`src/rtl/instr_fetch_unit.sv`:
```
// Instruction fetch stage: loadable internal memory, IDLE/FETCH/HALT control, valid/ready output
// with stall, redirect flush and out-of-range halt. Optional macro BRANCH_PREDECODE_EN adds direct-jump predecode.
module instr_fetch_unit #(
    parameter int ADDR_W    = 8,
    parameter int INSTR_W   = 8,
    parameter int MEM_DEPTH = 64,
    parameter logic [ADDR_W-1:0] RESET_PC = '0
) (
    input  logic               i_clk,
    input  logic               i_reset,
    input  logic               i_prog_we,
    input  logic [ADDR_W-1:0]  i_prog_addr,
    input  logic [INSTR_W-1:0] i_prog_data,
    input  logic               i_run,
    input  logic               i_redirect_valid,
    input  logic [ADDR_W-1:0]  i_redirect_pc,
    output logic               o_out_valid,
    input  logic               i_out_ready,
    output logic [INSTR_W-1:0] o_out_instr,
    output logic [ADDR_W-1:0]  o_out_pc,
    output logic [ADDR_W-1:0]  o_pc,
    output logic               o_halted,
    output logic [1:0]         o_fsm_state
);
    localparam int IDX_W = (MEM_DEPTH > 1) ? $clog2(MEM_DEPTH) : 1;
    localparam logic [ADDR_W:0] DEPTH = (ADDR_W+1)'(MEM_DEPTH);

    typedef enum logic [1:0] {
        S_IDLE  = 2'd0,
        S_FETCH = 2'd1,
        S_HALT  = 2'd2
    } state_t;

    logic [INSTR_W-1:0] r_mem [MEM_DEPTH];

    state_t             r_state, w_state_nxt;
    logic [ADDR_W-1:0]  r_pc, w_pc_nxt;
    logic               r_out_valid, w_out_valid_nxt;
    logic [INSTR_W-1:0] r_out_instr, w_out_instr_nxt;
    logic [ADDR_W-1:0]  r_out_pc, w_out_pc_nxt;

    logic               w_pc_in_range;
    logic               w_prog_in_range;
    logic               w_slot_free;
    logic [INSTR_W-1:0] w_rd_data;
    logic [ADDR_W-1:0]  w_pc_inc;
    logic [ADDR_W-1:0]  w_next_pc;

    assign w_pc_in_range   = {1'b0, r_pc} < DEPTH;
    assign w_prog_in_range = {1'b0, i_prog_addr} < DEPTH;
    assign w_slot_free     = !r_out_valid || i_out_ready;
    assign w_rd_data       = r_mem[r_pc[IDX_W-1:0]];
    assign w_pc_inc        = r_pc + ADDR_W'(1);

`ifdef BRANCH_PREDECODE_EN
    // MSB marks a direct jump; the remaining bits are the absolute target.
    localparam int TW = (ADDR_W > INSTR_W-1) ? ADDR_W : INSTR_W-1;
    logic [TW-1:0] w_tgt_wide;
    assign w_tgt_wide = TW'(w_rd_data[INSTR_W-2:0]);
    assign w_next_pc  = w_rd_data[INSTR_W-1] ? w_tgt_wide[ADDR_W-1:0] : w_pc_inc;
`else
    assign w_next_pc  = w_pc_inc;
`endif

    // Memory has no reset so a loaded program survives a reset.
    always_ff @(posedge i_clk) begin
        if (i_reset && r_state == S_IDLE && i_prog_we && w_prog_in_range)
            r_mem[i_prog_addr[IDX_W-1:0]] <= i_prog_data;
    end

    always_ff @(posedge i_clk) begin
        if (!i_reset) begin
            r_state     <= S_IDLE;
            r_pc        <= RESET_PC;
            r_out_valid <= 1'b0;
            r_out_instr <= '0;
            r_out_pc    <= '0;
        end else begin
            r_state     <= w_state_nxt;
            r_pc        <= w_pc_nxt;
            r_out_valid <= w_out_valid_nxt;
            r_out_instr <= w_out_instr_nxt;
            r_out_pc    <= w_out_pc_nxt;
        end
    end

    always_comb begin
        w_state_nxt     = r_state;
        w_pc_nxt        = r_pc;
        w_out_valid_nxt = r_out_valid;
        w_out_instr_nxt = r_out_instr;
        w_out_pc_nxt    = r_out_pc;
        case (r_state)
            S_IDLE: begin
                w_out_valid_nxt = 1'b0;
                if (i_run) w_state_nxt = S_FETCH;
            end
            S_FETCH: begin
                if (i_redirect_valid) begin
                    w_pc_nxt        = i_redirect_pc;
                    w_out_valid_nxt = 1'b0;
                end else if (w_slot_free) begin
                    if (w_pc_in_range) begin
                        w_out_instr_nxt = w_rd_data;
                        w_out_pc_nxt    = r_pc;
                        w_out_valid_nxt = 1'b1;
                        w_pc_nxt        = w_next_pc;
                    end else begin
                        w_out_valid_nxt = 1'b0;
                        w_state_nxt     = S_HALT;
                    end
                end
            end
            S_HALT: begin
                w_out_valid_nxt = 1'b0;
                if (i_redirect_valid) begin
                    w_pc_nxt    = i_redirect_pc;
                    w_state_nxt = S_FETCH;
                end
            end
            default: begin
                w_state_nxt     = S_IDLE;
                w_out_valid_nxt = 1'b0;
            end
        endcase
    end

    assign o_out_valid = r_out_valid;
    assign o_out_instr = r_out_instr;
    assign o_out_pc    = r_out_pc;
    assign o_pc        = r_pc;
    assign o_halted    = (r_state == S_HALT);
    assign o_fsm_state = r_state;

endmodule

```
`config.mk`:
```
export PLATFORM = asap7
export DESIGN_NAME = instr_fetch_unit
export DESIGN_NICKNAME = d
export VERILOG_FILES = /design/src/rtl/instr_fetch_unit.sv
export SDC_FILE = /design/constraint.sdc
export NUM_CORES = 1
export LEC_CHECK = 0
export BUFFER_PORTS_ARGS = -buffer_cell BUFx2_ASAP7_75t_R
export CAP_MARGIN = 20
export CORE_MARGIN = 1.2
export CORE_UTILIZATION = 50
export CORNER = TC
export CTS_CLUSTER_DIAMETER = 5
export CTS_CLUSTER_SIZE = 24
export DETAILED_ROUTE_END_ITERATION = 12
export PLACE_DENSITY = 0.68
export SLEW_MARGIN = 20
export SYNTH_ARGS = -nofsm -noshare
export SYNTH_HDL_FRONTEND = slang
export SYNTH_SLANG_ARGS = --single-unit
```
`constraint.sdc`:
```
# times in ps, capacitances in fF
create_clock -name i_clk -period 330 [get_ports i_clk]
set_input_delay 0 -clock i_clk [delete_from_list [all_inputs] [get_ports i_clk]]
set_output_delay 0 -clock i_clk [all_outputs]
set_load 2 [all_outputs]
```
# Yosys cells after proc, flatten, opt, wreduce, memory -nomap -nowiden
# Memory sizes are Yosys's and may differ from the RTL's. A register that Yosys moved wholly into a read port is not among the register bits.
# Index checks and enable logic that the tools add are counted.
# word_totals
register_bits	19
latchBits	0
mem_bits_rw	512
rom_bits	0
input_bits	30
word_cells	46
memories	1
# op_classes
addsub	1
n_mul	0
n_div	0
n_lt_le_gt_ge	2
n_eq_ne	9
shift	0
muxes	14
bitwise_logic	3
reduce_logical	12
# memory_table
name	words	width	read_ports	rd_ports_with_merged_regs	write_ports	line_no	text
r_mem	64	8	1	1	1	34	logic [INSTR_W-1:0] r_mem [MEM_DEPTH];
# op_table
operator	count
$mux 8	4
$lt 8x7->1 const B	2
$pmux 8 s2	1
$mux 2	5
$ne 2x2->1 const B	5
$add 8x1->8 const B	1
$reduce_and 4->1	2
$ne 3x3->1 const B	2
$pmux 2 s3	1
$reduce_and 5->1	1
$logic_and 1x1->1	3
$mux 1	3
$not 1->1	3
$reduce_or 3->1	1
$eq 2x1->1 const B	1
$eq 2x2->1 const B	1
$logic_not 1->1	2
$logic_not 2->1	1
$reduce_bool 2->1	1
$logic_or 1x1->1	1

# Logic depth before layout (Yosys ltp)
# Gate-level depths: netlist (run 1).
# depth
ltp_word	6
ltp_mapped	10
ltp_nobuf	6

# Worst setup path after synthesis (run 1)
# No wires, ideal clock.
# synth_timing
path_type	flip-flop to flip-flop
from	register r_pc[1], in the netlist o_pc[1]
to	register r_out_instr[0], in the netlist o_out_instr[0] (read register of r_mem)
setup_ps	20.5
t_arrival_ps	289.5
t_required_ps	309.5
setup_slack_ps	20.0
path_stages_with_launch	9
n_path_buf	2
synth_period_minus_slack_ps	310.0
cell_sequence	DFFHQNx1 INVx1 AND2x2 BUFx2 BUFx2 AOI211x1 AO221x1 NAND3x1 AND5x2
# synth_via
elab_chain_len	2
# synth_rtl
item	line_no	text
start, declared	37	logic [ADDR_W-1:0] r_pc, w_pc_nxt;
start signal, assigned	80	r_pc <= w_pc_nxt;
$lt 8x7->1	49	assign w_pc_in_range = {1'b0, r_pc} < DEPTH;
$reduce_and 4->1 (no source line)	-	
end, declared	39	logic [INSTR_W-1:0] r_out_instr, w_out_instr_nxt;
# Several ways; a longest one is shown, not always the timed one.
# A chain may end at the register's enable or synchronous reset.

# Worst setup path in the final report (run 1)
# layout_timing
from	register r_pc[0], in the netlist o_pc[0]
to	register r_out_instr[3], in the netlist o_out_instr[3] (read register of r_mem)
# Same word-level chain as after synthesis.

==> reports/results.ini, run 1 <==
[synthesis]
synth-seq-cells=539
synth_warnings=1
syn-num-nets=2921
seq_area_frac_synth_pct=41.82
synth_area_leader_cell=DFFHQNx1
synth_top_flop_cell=DFFHQNx1
avgSynthCellArea_um2=0.1300
synth.distinct_cells=39
syn_area_um2=375.9
yosys-top-cells-area=DFFHQNx1 (42%), AO21x1 (9.1%), NAND2x1 (9.1%)
synthArstFlopShare_pct=0
postSynthCellCount=2891
synth_top_cells_by_count=DFFHQNx1 (539), AO21x1 (390), NAND2x1 (389)
post-synth-top-count-cell=DFFHQNx1
yosys.area.top_type_share_pct=41.82

[sta]
layout_setup_ws_ps=-23.60
worst_pin_slew_ps=182.9
finalSetupViolations=9
hold_violations=0
fmax_mhz=2828
hold_ws_ps=6.203
max_slew_margin_pct=42.86
period_minus_slack_ps=353.6
min_period_over_period_pct=107.2
slew_viol_final=0
rsz0062_at_grt=yes
clock_skew_ps=9.666

[die]
io_pins=58
rows=100
die-area_um2=889.1
die_w_um=29.82
die_y_um=29.82
core_region_area_um2=737.7
initial_core_util_pct=50.95

[job]
drv_cap=0

[placement]
dpl.hpwl_um=5763
dp.cells=3066
gp_congestion=0.6034
port_buffers=57

[hold_path]
hold_depth=5
worstHoldPathType=in2reg
min_from=i_prog_data[5]
min_to=r_mem[35][5]

[clock_tree]
path_clk_slew_ps=12
cts-root-buf=BUFx8
cts_buffer_depth=3
h-tree-depth=3
clkLatencyLatePin_ps=99
cts_tree=built
clkSinkCount=539
numCtsBuffers=75

[detailed_routing]
drtPass1Iterations=4
detail-route-antenna-nets=0
wl_per_cell_um=2.728
viasPerCell=7.951
initialDrtViolationCount=587
drt_wl_total_um=8966
routed-via-count=26134
drc=0

[power_and_ir_drop]
powerDensity_nw_per_um2=14340
vdd_drop_max_mv=10.74
power_leakage_nw=451.3
power_mw=6.129

[layout]
post-route-util_pct=57.93
syn2layout_area_growth_pct=13.70
nFillCells=3535
layout-drive-gt1-share_pct=34.58
layoutNonFillerInstCount=3287
antennaDiodeCount=0
multiInputGateArea_um2=189.8
nets=3004
layout.area.seq_um2=157.2

[critical_path]
r2r-start=o_pc[0]
cp_max_fo=33
cp-start-kind=flip-flop
crit_arrival_ps=432
r2r_cells=8
regToRegEndpoint=o_out_instr[3]
path_class=reg2reg
worstPathRequired_ps=409
rrSetupSlack_ps=-24
endpoint_kind=flip-flop

[global_route]
grt.overflow.total=0
grt_pass1_wl_um=13320
grtUsageTotal_pct=11.76
grt_pass1_vias=23234
grt_max_degree=42

[outcome]
outcome=finished with violations
violations=negative setup slack

placed cells by master, fill, tap and decap left out, drive strengths merged, types with 10 or more instances in the layout:
cell     count
OA221       15
OR3         22
AND3        38
AO221       14
OR2         65
CKINVDC     10
OA211      185
NOR2       280
AND2        83
DFFHQN     539
OAI21       59
OA21       255
OR4         32
BUF        371
AOI211      35
NAND2      389
INV        207
AO21       398
routing by layer:
metal  up-vias  routed length (um)  global-route usage (%)
M5           0                 187                   2.097
M1        9901                   -                       -
M6           0                   0                       0
M7           -                   0                       0
M2       14547                3488                   28.55
M3        1522                4246                   23.38
M4         164                1043                   3.352
final cells by class:
type,instances,share of cell area [%]
Multi-Input combinational cell,1909,44.40
Sequential cell,539,36.80
Clock buffer,109,7.499
Timing Repair Buffer,262,6.417
Inverter,187,1.992
Tap cell,251,1.713
Clock inverter,30,1.180
per-stage QoR:
stage | TNS (ps) | setup WS [ps] | area, um2
after floorplan | 0 | 19.95 | 375.9
after global placement | -83.73 | -13.82 | 380.4
after detailed placement | -62.32 | -11.59 | 380.4
after CTS | -53.38 | -10.98 | 425.9
after global routing | -186.6 | -25.62 | 427.4
final | -160.6 | -23.60 | 427.4
kinds of logic (layout without fill, tap and decap cells):
family	Yosys count	after routing	synth area share (%)
AND/OR/NAND/NOR	930	930	22.72
AO/OA/AOI/OAI	978	978	27.55
XOR/XNOR	1	1	0.04267
buffers and inverters	443	588	7.870
flip-flops	539	539	41.82
where the power goes:
group	switching [mW]	leakage, nW	internal, mW
combinational	0.442	281	0.421
sequential	0.0573	116	2.08
clock	1.02	54.4	2.11
registers in the layout, indices dropped and copies added (netlist names):
name and count:
r_mem 512, o_out_instr 8, o_pc 8, o_out_pc 8, o_fsm_state 2, o_out_valid 1
how the worst max path moves through the flow:
stage            start             end  slack (ps)  cells after the start
3_3_place_gp   o_pc[0]  o_out_instr[6]         -14                      8
2_1_floorplan  o_pc[1]  o_out_instr[0]          20                      8
3_5_place_dp   o_pc[0]  o_out_instr[2]         -12                      8
6_report       o_pc[0]  o_out_instr[3]         -24                      8
5_1_grt        o_pc[1]  o_out_instr[1]         -26                      7
4_1_cts        o_pc[0]  o_out_instr[6]         -11                      9
critical path: stages (launching register included):
cell and delay, ps:
DFFHQNx3 79, BUFx12f 30, BUFx12f 34, NAND2x1 16, OA211x2 28, OAI21x1 14
AO221x1 44, NAND3x1 25, AND5x2 40
repair_timing:
action / 4_1_cts / 5_1_grt
setup endpoints to repair: 9 / 23
setup buffers: 3 / 2
gates resized for setup: 35 / 13
hold buffers: 71 / 0
pin swaps: 12 / 5
endpoints found under the hold margin: 345 / 0
gates cloned: 4 / 2
Note: power is estimated with default switching activity, not from simulation.
==> run 2, diff against run 1 <==
Settings changed: ABC_AREA set to 1.
==> run 2 against run 1 <==
Effect of this change:
- the run now ends clean
- flip-flop and latch count did not move
- global-route usage about the same
- design area is 2.0% lower
- total power grew 9.0%
- hold slack improved by 0.20 ps
- count of clock-buffer cells in the layout shrank 7
- critical endpoint is now o_out_instr[0]
==> reports/results.ini, run 2 <==
[clock_tree]
cts_tree=built  ; unchanged
clkSinkCount=539  ; unchanged
numCtsBuffers=76  ; was 75
h-tree-depth=3  ; unchanged
cts-root-buf=BUFx8  ; unchanged
clkLatencyLatePin_ps=103  ; was 99 ps
cts_buffer_depth=3  ; unchanged
path_clk_slew_ps=13  ; was 12 ps

[critical_path]
cp_max_fo=21  ; was 33
r2r-start=o_pc[0]  ; unchanged
path_class=reg2reg  ; unchanged
r2r_cells=9  ; was 8
rrSetupSlack_ps=3  ; was -24 ps
crit_arrival_ps=409  ; was 432 ps
startpoint=o_pc[0]  ; unchanged
cp-start-kind=flip-flop  ; unchanged
endpoint_kind=flip-flop  ; unchanged
worstPathRequired_ps=413  ; was 409 ps
regToRegEndpoint=o_out_instr[0]  ; was o_out_instr[3]

[synthesis]
syn_area_um2=370.2  ; was 375.9 um2
syn-num-nets=2893  ; was 2,921
yosys.area.top_type_share_pct=42.46  ; was 41.82%
seq_area_frac_synth_pct=42.46  ; was 41.82%
synth-seq-cells=539  ; unchanged
yosys-top-cells-area=DFFHQNx1 (42%), AO21x1 (19%), NOR2x1 (11%)  ; was DFFHQNx1 (42%), AO21x1 (9.1%), NAND2x1 (9.1%)
synth_area_leader_cell=DFFHQNx1  ; unchanged
postSynthCellCount=2863  ; was 2,891
synth.distinct_cells=31  ; was 39
post-synth-top-count-cell=AO21x1  ; was DFFHQNx1
synth_warnings=1  ; unchanged
avgSynthCellArea_um2=0.1293  ; was 0.1300 um2
synth_top_cells_by_count=AO21x1 (803), DFFHQNx1 (539), NOR2x1 (474)  ; was DFFHQNx1 (539), AO21x1 (390), NAND2x1 (389)
synth_top_flop_cell=DFFHQNx1  ; unchanged
synthArstFlopShare_pct=0  ; unchanged

[sta]
clock_skew_ps=10.21  ; was 9.666 ps
min_period_over_period_pct=98.95  ; was 107.2%
hold_ws_ps=6.408  ; was 6.203 ps
slew_viol_final=0  ; unchanged
fmax_mhz=3063  ; was 2828 MHz
max_slew_margin_pct=53.20  ; was 42.86%
worst_pin_slew_ps=149.7  ; was 182.9 ps
hold_violations=0  ; unchanged
period_minus_slack_ps=326.5  ; was 353.6 ps
rsz0062_at_grt=yes  ; unchanged
finalSetupViolations=0  ; was 9

[global_route]
grt_max_degree=67  ; was 42
grt_pass1_vias=23109  ; was 23,234
grt_pass1_wl_um=13120  ; was 13,320 um
grt.overflow.total=0  ; unchanged
grtUsageTotal_pct=11.76  ; about the same

[layout]
nFillCells=3526  ; was 3,535
final_common_cell=AO21x1  ; was DFFHQNx1
layout_common_cells=AO21x1 (803), DFFHQNx1 (535), NOR2x1 (474)  ; was DFFHQNx1 (535), AO21x1 (390), NAND2x1 (385)
layout-drive-gt1-share_pct=21.65  ; was 34.58%
syn2layout_area_growth_pct=13.09  ; was 13.70%
layout.area.seq_um2=157.3  ; was 157.2 um2
largest_reg_flops=512  ; unchanged
final_area_um2=418.6  ; was 427.4 um2
multiInputGateArea_um2=187.0  ; was 189.8 um2
antennaDiodeCount=0  ; unchanged
nets=3016  ; was 3,004

[detailed_routing]
viasPerCell=7.831  ; was 7.951
wl_per_cell_um=2.626  ; was 2.728 um
drtPass1Iterations=4  ; unchanged
routed-via-count=25834  ; was 26,134
drc=0  ; unchanged
drt-m2-wl_um=3432  ; was 3488 um
drt_wl_total_um=8662  ; was 8966 um
wl_m3_um=4061  ; was 4246 um
wl_m4_um=1005  ; was 1043 um
detail-route-antenna-nets=0  ; unchanged
initialDrtViolationCount=477  ; was 587

[die]
die_w_um=29.61  ; was 29.82 um
io_pins=58  ; unchanged
die_y_um=29.61  ; was 29.82 um
die-area_um2=876.6  ; was 889.1 um2
initial_core_util_pct=50.47  ; was 50.95%
rows=100  ; unchanged
core_region_area_um2=733.4  ; was 737.7 um2

[hold_path]
min_from=i_redirect_pc[4]  ; was i_prog_data[5]
hold_depth=7  ; was 5
min_to=o_pc[4]  ; was r_mem[35][5]
worstHoldPathType=in2reg  ; unchanged

[outcome]
outcome=completed  ; was finished with violations

[job]
drv_cap=0  ; unchanged

[placement]
dpl_cell_area_um2=374.0  ; was 380.4 um2
dpl.hpwl_um=5443  ; was 5763 um
port_buffers=57  ; unchanged
gp_congestion=0.5788  ; was 0.6034

[power_and_ir_drop]
power_leakage_nw=412.9  ; was 451.3 nW
vdd_drop_max_mv=9.399  ; was 10.74 mV
powerDensity_nw_per_um2=15950  ; was 14,340 nW/um2

-- run 2: cell types whose count changed after synthesis, moves of 36 or more --
cell,before,now
NOR2x1,264,474
OA21x2,255,149
AND2x2,67,31
OR2x2,65,3
BUFx6f,14,50
INVx1,185,97
AO21x1,390,803
NAND2x1,389,156
BUFx3,61,10
AOI21x1,4,144
OA211x2,185,9
OAI21x1,59,139
-- run 2: power breakdown --
part	internal (mW)	switching (mW)
sequential	2.11	0.0692
combinational	0.671	0.923
clock	1.82	1.08
-- run 2: worst max path at each step --
stage / end / cells past startpoint / slack [ps]
final: o_out_instr[0] / 9 / 3
after global routing: o_out_instr[2] / 9 / -4
after CTS: o_out_instr[0] / 9 / 5
after detailed placement: o_out_instr[0] / 9 / 9
after global placement: o_out_instr[0] / 9 / 10
after floorplan: r_mem[30][6] / 8 / 28
-- run 2: cell families after synthesis --
kind of cell / count (synthesis) / synth area share [%]
compound gates: 1258 / 32.86
buf+inv: 341 / 7.027
flops: 539 / 42.46
simple gates: 725 / 17.65
-- run 2: routing by layer --
metal / part of all wire [%] / GRT usage [%]
M4: 12 / 2.996
M6: 0 / 0
M2: 40 / 29.79
M5: 1.9 / 1.791
M7: 0 / 0
M3: 47 / 22.91
-- run 2: final cells by class --
cell class / count / area share, %
clock buffer: 102 / 6.558
inverter: 108 / 1.202
clock inverter: 38 / 2.097
timing repair buffer: 278 / 6.161
multi-input combinational: 1983 / 44.66
sequential: 539 / 37.57
tap: 251 / 1.748
-- run 2: critical path: stages, from the launching register on --
cell	delay (ps)
DFFHQNx3	77
BUFx6f	33
BUFx4f	35
AO21x1	28
AO21x1	25
AOI21x1	16
OAI21x1	15
AOI21x1	22
NOR2x1	27
NOR2x1	16
-- run 2: what timing repair did --
item,in CTS,in global routing
gates resized for setup,0,2
setup endpoints to repair,0,12
hold buffers,90,0
setup buffers,0,17
endpoints found under the hold margin,270,0
-- run 2: per-stage QoR --
step	setup slack (ps)	setup TNS (ps)	instances	utilization, %	total power [mW]
5_1_grt	-4.496	-13.53	3299	57.08	6.835
6_report	3.472	0	3299	57.08	6.678
3_3_place_gp	9.928	0	3052	51.00	3.774
4_1_cts	4.808	0	3282	56.83	6.679
3_5_place_dp	9.058	0	3052	51.00	3.781
2_1_floorplan	27.71	0	2863	-	3.526
==> run 3, diff against run 2 <==
Settings changed: ABC_AREA 1 to unset, BUFFER_PORTS_ARGS -buffer_cell BUFx2_ASAP7_75t_R to unset, DONT_BUFFER_PORTS set to 1.
==> run 3 against run 2 <==
Effect of this change:
- critical endpoint is now o_out_instr[4]
- fmax decreased by 5.7%
- clock skew is 0.88 ps higher
- worst setup slack lost 20 ps
- largest power group unchanged
- the run now ends with negative hold slack, negative setup slack unresolved
==> reports/results.ini, run 3 (synthesized netlist as in run 1, its figures left out) <==
[power_and_ir_drop]
power_leakage_nw=434.1  ; was 412.9 nW
clkPwrFrac_pct=46.9  ; was 43.4%
p_sw_share_pct=26.21  ; was 30.99%
intPower_mw=4.111  ; was 4.608 mW
vdd_drop_max_mv=11.42  ; was 9.399 mV
switchingPower_mw=1.460  ; was 2.070 mW
pwr-share-comb_pct=14.8  ; was 23.9%
power_frac_seq_pct=38.2  ; was 32.7%
powerDensity_nw_per_um2=13350  ; was 15,950 nW/um2

[sta]
max_slew_margin_pct=52.75  ; was 53.20%
fmax_mhz=2888  ; was 3063 MHz
min_period_over_period_pct=104.9  ; was 98.95%
slew_viol_final=0  ; unchanged
finalSetupViolations=9  ; was 0
clock_skew_ps=11.09  ; was 10.21 ps
worst_pin_slew_ps=151.2  ; was 149.7 ps
hold_ws_ps=-86.54  ; was 6.408 ps
period_minus_slack_ps=346.3  ; was 326.5 ps
layout_setup_ws_ps=-16.32  ; was 3.472 ps
rsz0062_at_grt=yes  ; unchanged
hold_violations=21  ; was 0

[layout]
layout-drive-gt1-share_pct=33.42  ; was 21.65%
largest_reg_flops=512  ; unchanged
nets=2960  ; was 3,016
multiInputGateArea_um2=189.3  ; was 187.0 um2
syn2layout_area_growth_pct=11.03  ; was 13.09%
antennaDiodeCount=0  ; unchanged
final_common_cell=DFFHQNx1  ; was AO21x1
nFillCells=3537  ; was 3,526
layout_common_cells=DFFHQNx1 (535), AO21x1 (389), NAND2x1 (388)  ; was AO21x1 (803), DFFHQNx1 (535), NOR2x1 (474)
layout.area.seq_um2=157.2  ; was 157.3 um2
post-route-util_pct=56.57  ; was 57.08%

[detailed_routing]
initialDrtViolationCount=571  ; was 477
drtPass1Iterations=4  ; unchanged
wl_m4_um=1076  ; was 1005 um
wl_m3_um=4117  ; was 4061 um
drc=0  ; unchanged
viasPerCell=8.015  ; was 7.831
routed-via-count=25920  ; was 25,834
drt-m2-wl_um=3468  ; was 3432 um
detail-route-antenna-nets=0  ; unchanged
wl_per_cell_um=2.733  ; was 2.626 um
drt_wl_total_um=8840  ; was 8662 um

[clock_tree]
clkSinkCount=539  ; unchanged
hold_buffers=108  ; was 90
h-tree-depth=3  ; unchanged
cts_tree=built  ; unchanged
numCtsBuffers=67  ; was 76
path_clk_slew_ps=13  ; about the same
cts-root-buf=BUFx8  ; unchanged
clkLatencyLatePin_ps=99  ; was 103 ps
cts_buffer_depth=3  ; unchanged

[job]
drv_cap=0  ; unchanged

[hold_path]
hold_depth=1  ; was 7
worstHoldPathType=in2reg  ; unchanged

[critical_path]
r2r_cells=8  ; was 9
worstPathRequired_ps=417  ; was 413 ps
path_class=reg2reg  ; unchanged
endpoint_kind=flip-flop  ; unchanged
cp-start-kind=flip-flop  ; unchanged
cp_max_fo=23  ; was 21
crit_arrival_ps=434  ; was 409 ps

[placement]
port_buffers=0  ; was 57
gp_congestion=0.5988  ; was 0.5788
place_ws_ps=-11.92  ; was 9.058 ps
dpl.hpwl_um=5563  ; was 5443 um

[die]
rows=100  ; unchanged
core_region_area_um2=737.7  ; was 733.4 um2
die_y_um=29.82  ; was 29.61 um
die_w_um=29.82  ; was 29.61 um
initial_core_util_pct=50.95  ; was 50.47%
die-area_um2=889.1  ; was 876.6 um2
io_pins=58  ; unchanged

[global_route]
grt_pass1_vias=22977  ; was 23,109
grt_pass1_wl_um=13130  ; was 13,120 um
grt.overflow.total=0  ; unchanged
grtUsageTotal_pct=11.62  ; was 11.76%
grt_max_degree=65  ; was 67

[outcome]
violations=negative hold slack, negative setup slack
outcome=finished with violations  ; was completed

run 3: path summary, 6_finish.rpt:
check,startpoint,end,slack (ps)
worst max-delay path,o_pc[0],o_out_instr[4],-16
worst min-delay path,i_reset,o_out_instr[3],-87
worst max register to register,o_pc[0],o_out_instr[4],-16
worst min register to register,o_out_pc[0],o_out_pc[0],61
run 3: stage by stage:
stage	power [mW]	setup TNS (ps)	cell area, um2	instances	hold WS (ps)
detailed placement	2.908	-80.66	374.6	3001	13.46
finish	5.572	-104.4	417.3	3234	-86.54
CTS	5.571	-55.47	416.2	3231	-92.01
floorplan	2.821	0	375.9	2891	10.55
global route	5.685	-162.9	417.3	3234	-95.02
global placement	2.903	-78.71	374.6	3001	12.11
run 3: worst max-delay path, stage by stage (launching register included):
cell and delay [ps]:
DFFHQNx3 78, BUFx6f 31, INVx8 21, BUFx12f 27, AO21x1 31, AOI211x1 30
OA221x2 45, OR3x1 31, AND5x1 23
run 3: layout make-up:
cell class / count / share of cell area [%]
Clock buffer: 93 / 5.971
Clock inverter: 29 / 1.474
Sequential cell: 539 / 37.68
Multi-Input combinational cell: 1909 / 45.36
Timing Repair Buffer: 226 / 5.772
Inverter: 187 / 1.995
Tap cell: 251 / 1.754
run 3: power by group through the flow:
stage / clock network [mW] / logic (mW) / registers (mW)
floorplan: 0 / 0.653 / 2.17
global placement: 0 / 0.726 / 2.18
detailed placement: 0 / 0.730 / 2.18
CTS: 2.63 / 0.814 / 2.13
global route: 2.70 / 0.858 / 2.13
finish: 2.61 / 0.827 / 2.13
run 3: repair_timing:
item / 4_1_cts / 5_1_grt
hold endpoints to repair: 539 / 21
setup endpoints to repair: 8 / 35
setup buffers: 0 / 3
pin swaps: 7 / 4
run 3: per-layer routing:
layer / up-vias / part of all wire (%) / track usage, %
M1: 9804 / - / -
M3: 1640 / 47 / 22.74
M2: 14305 / 39 / 28.95
M4: 171 / 12 / 3.001
M6: 0 / 0 / 0
M5: 0 / 2.0 / 2.101
M7: - / 0 / 0
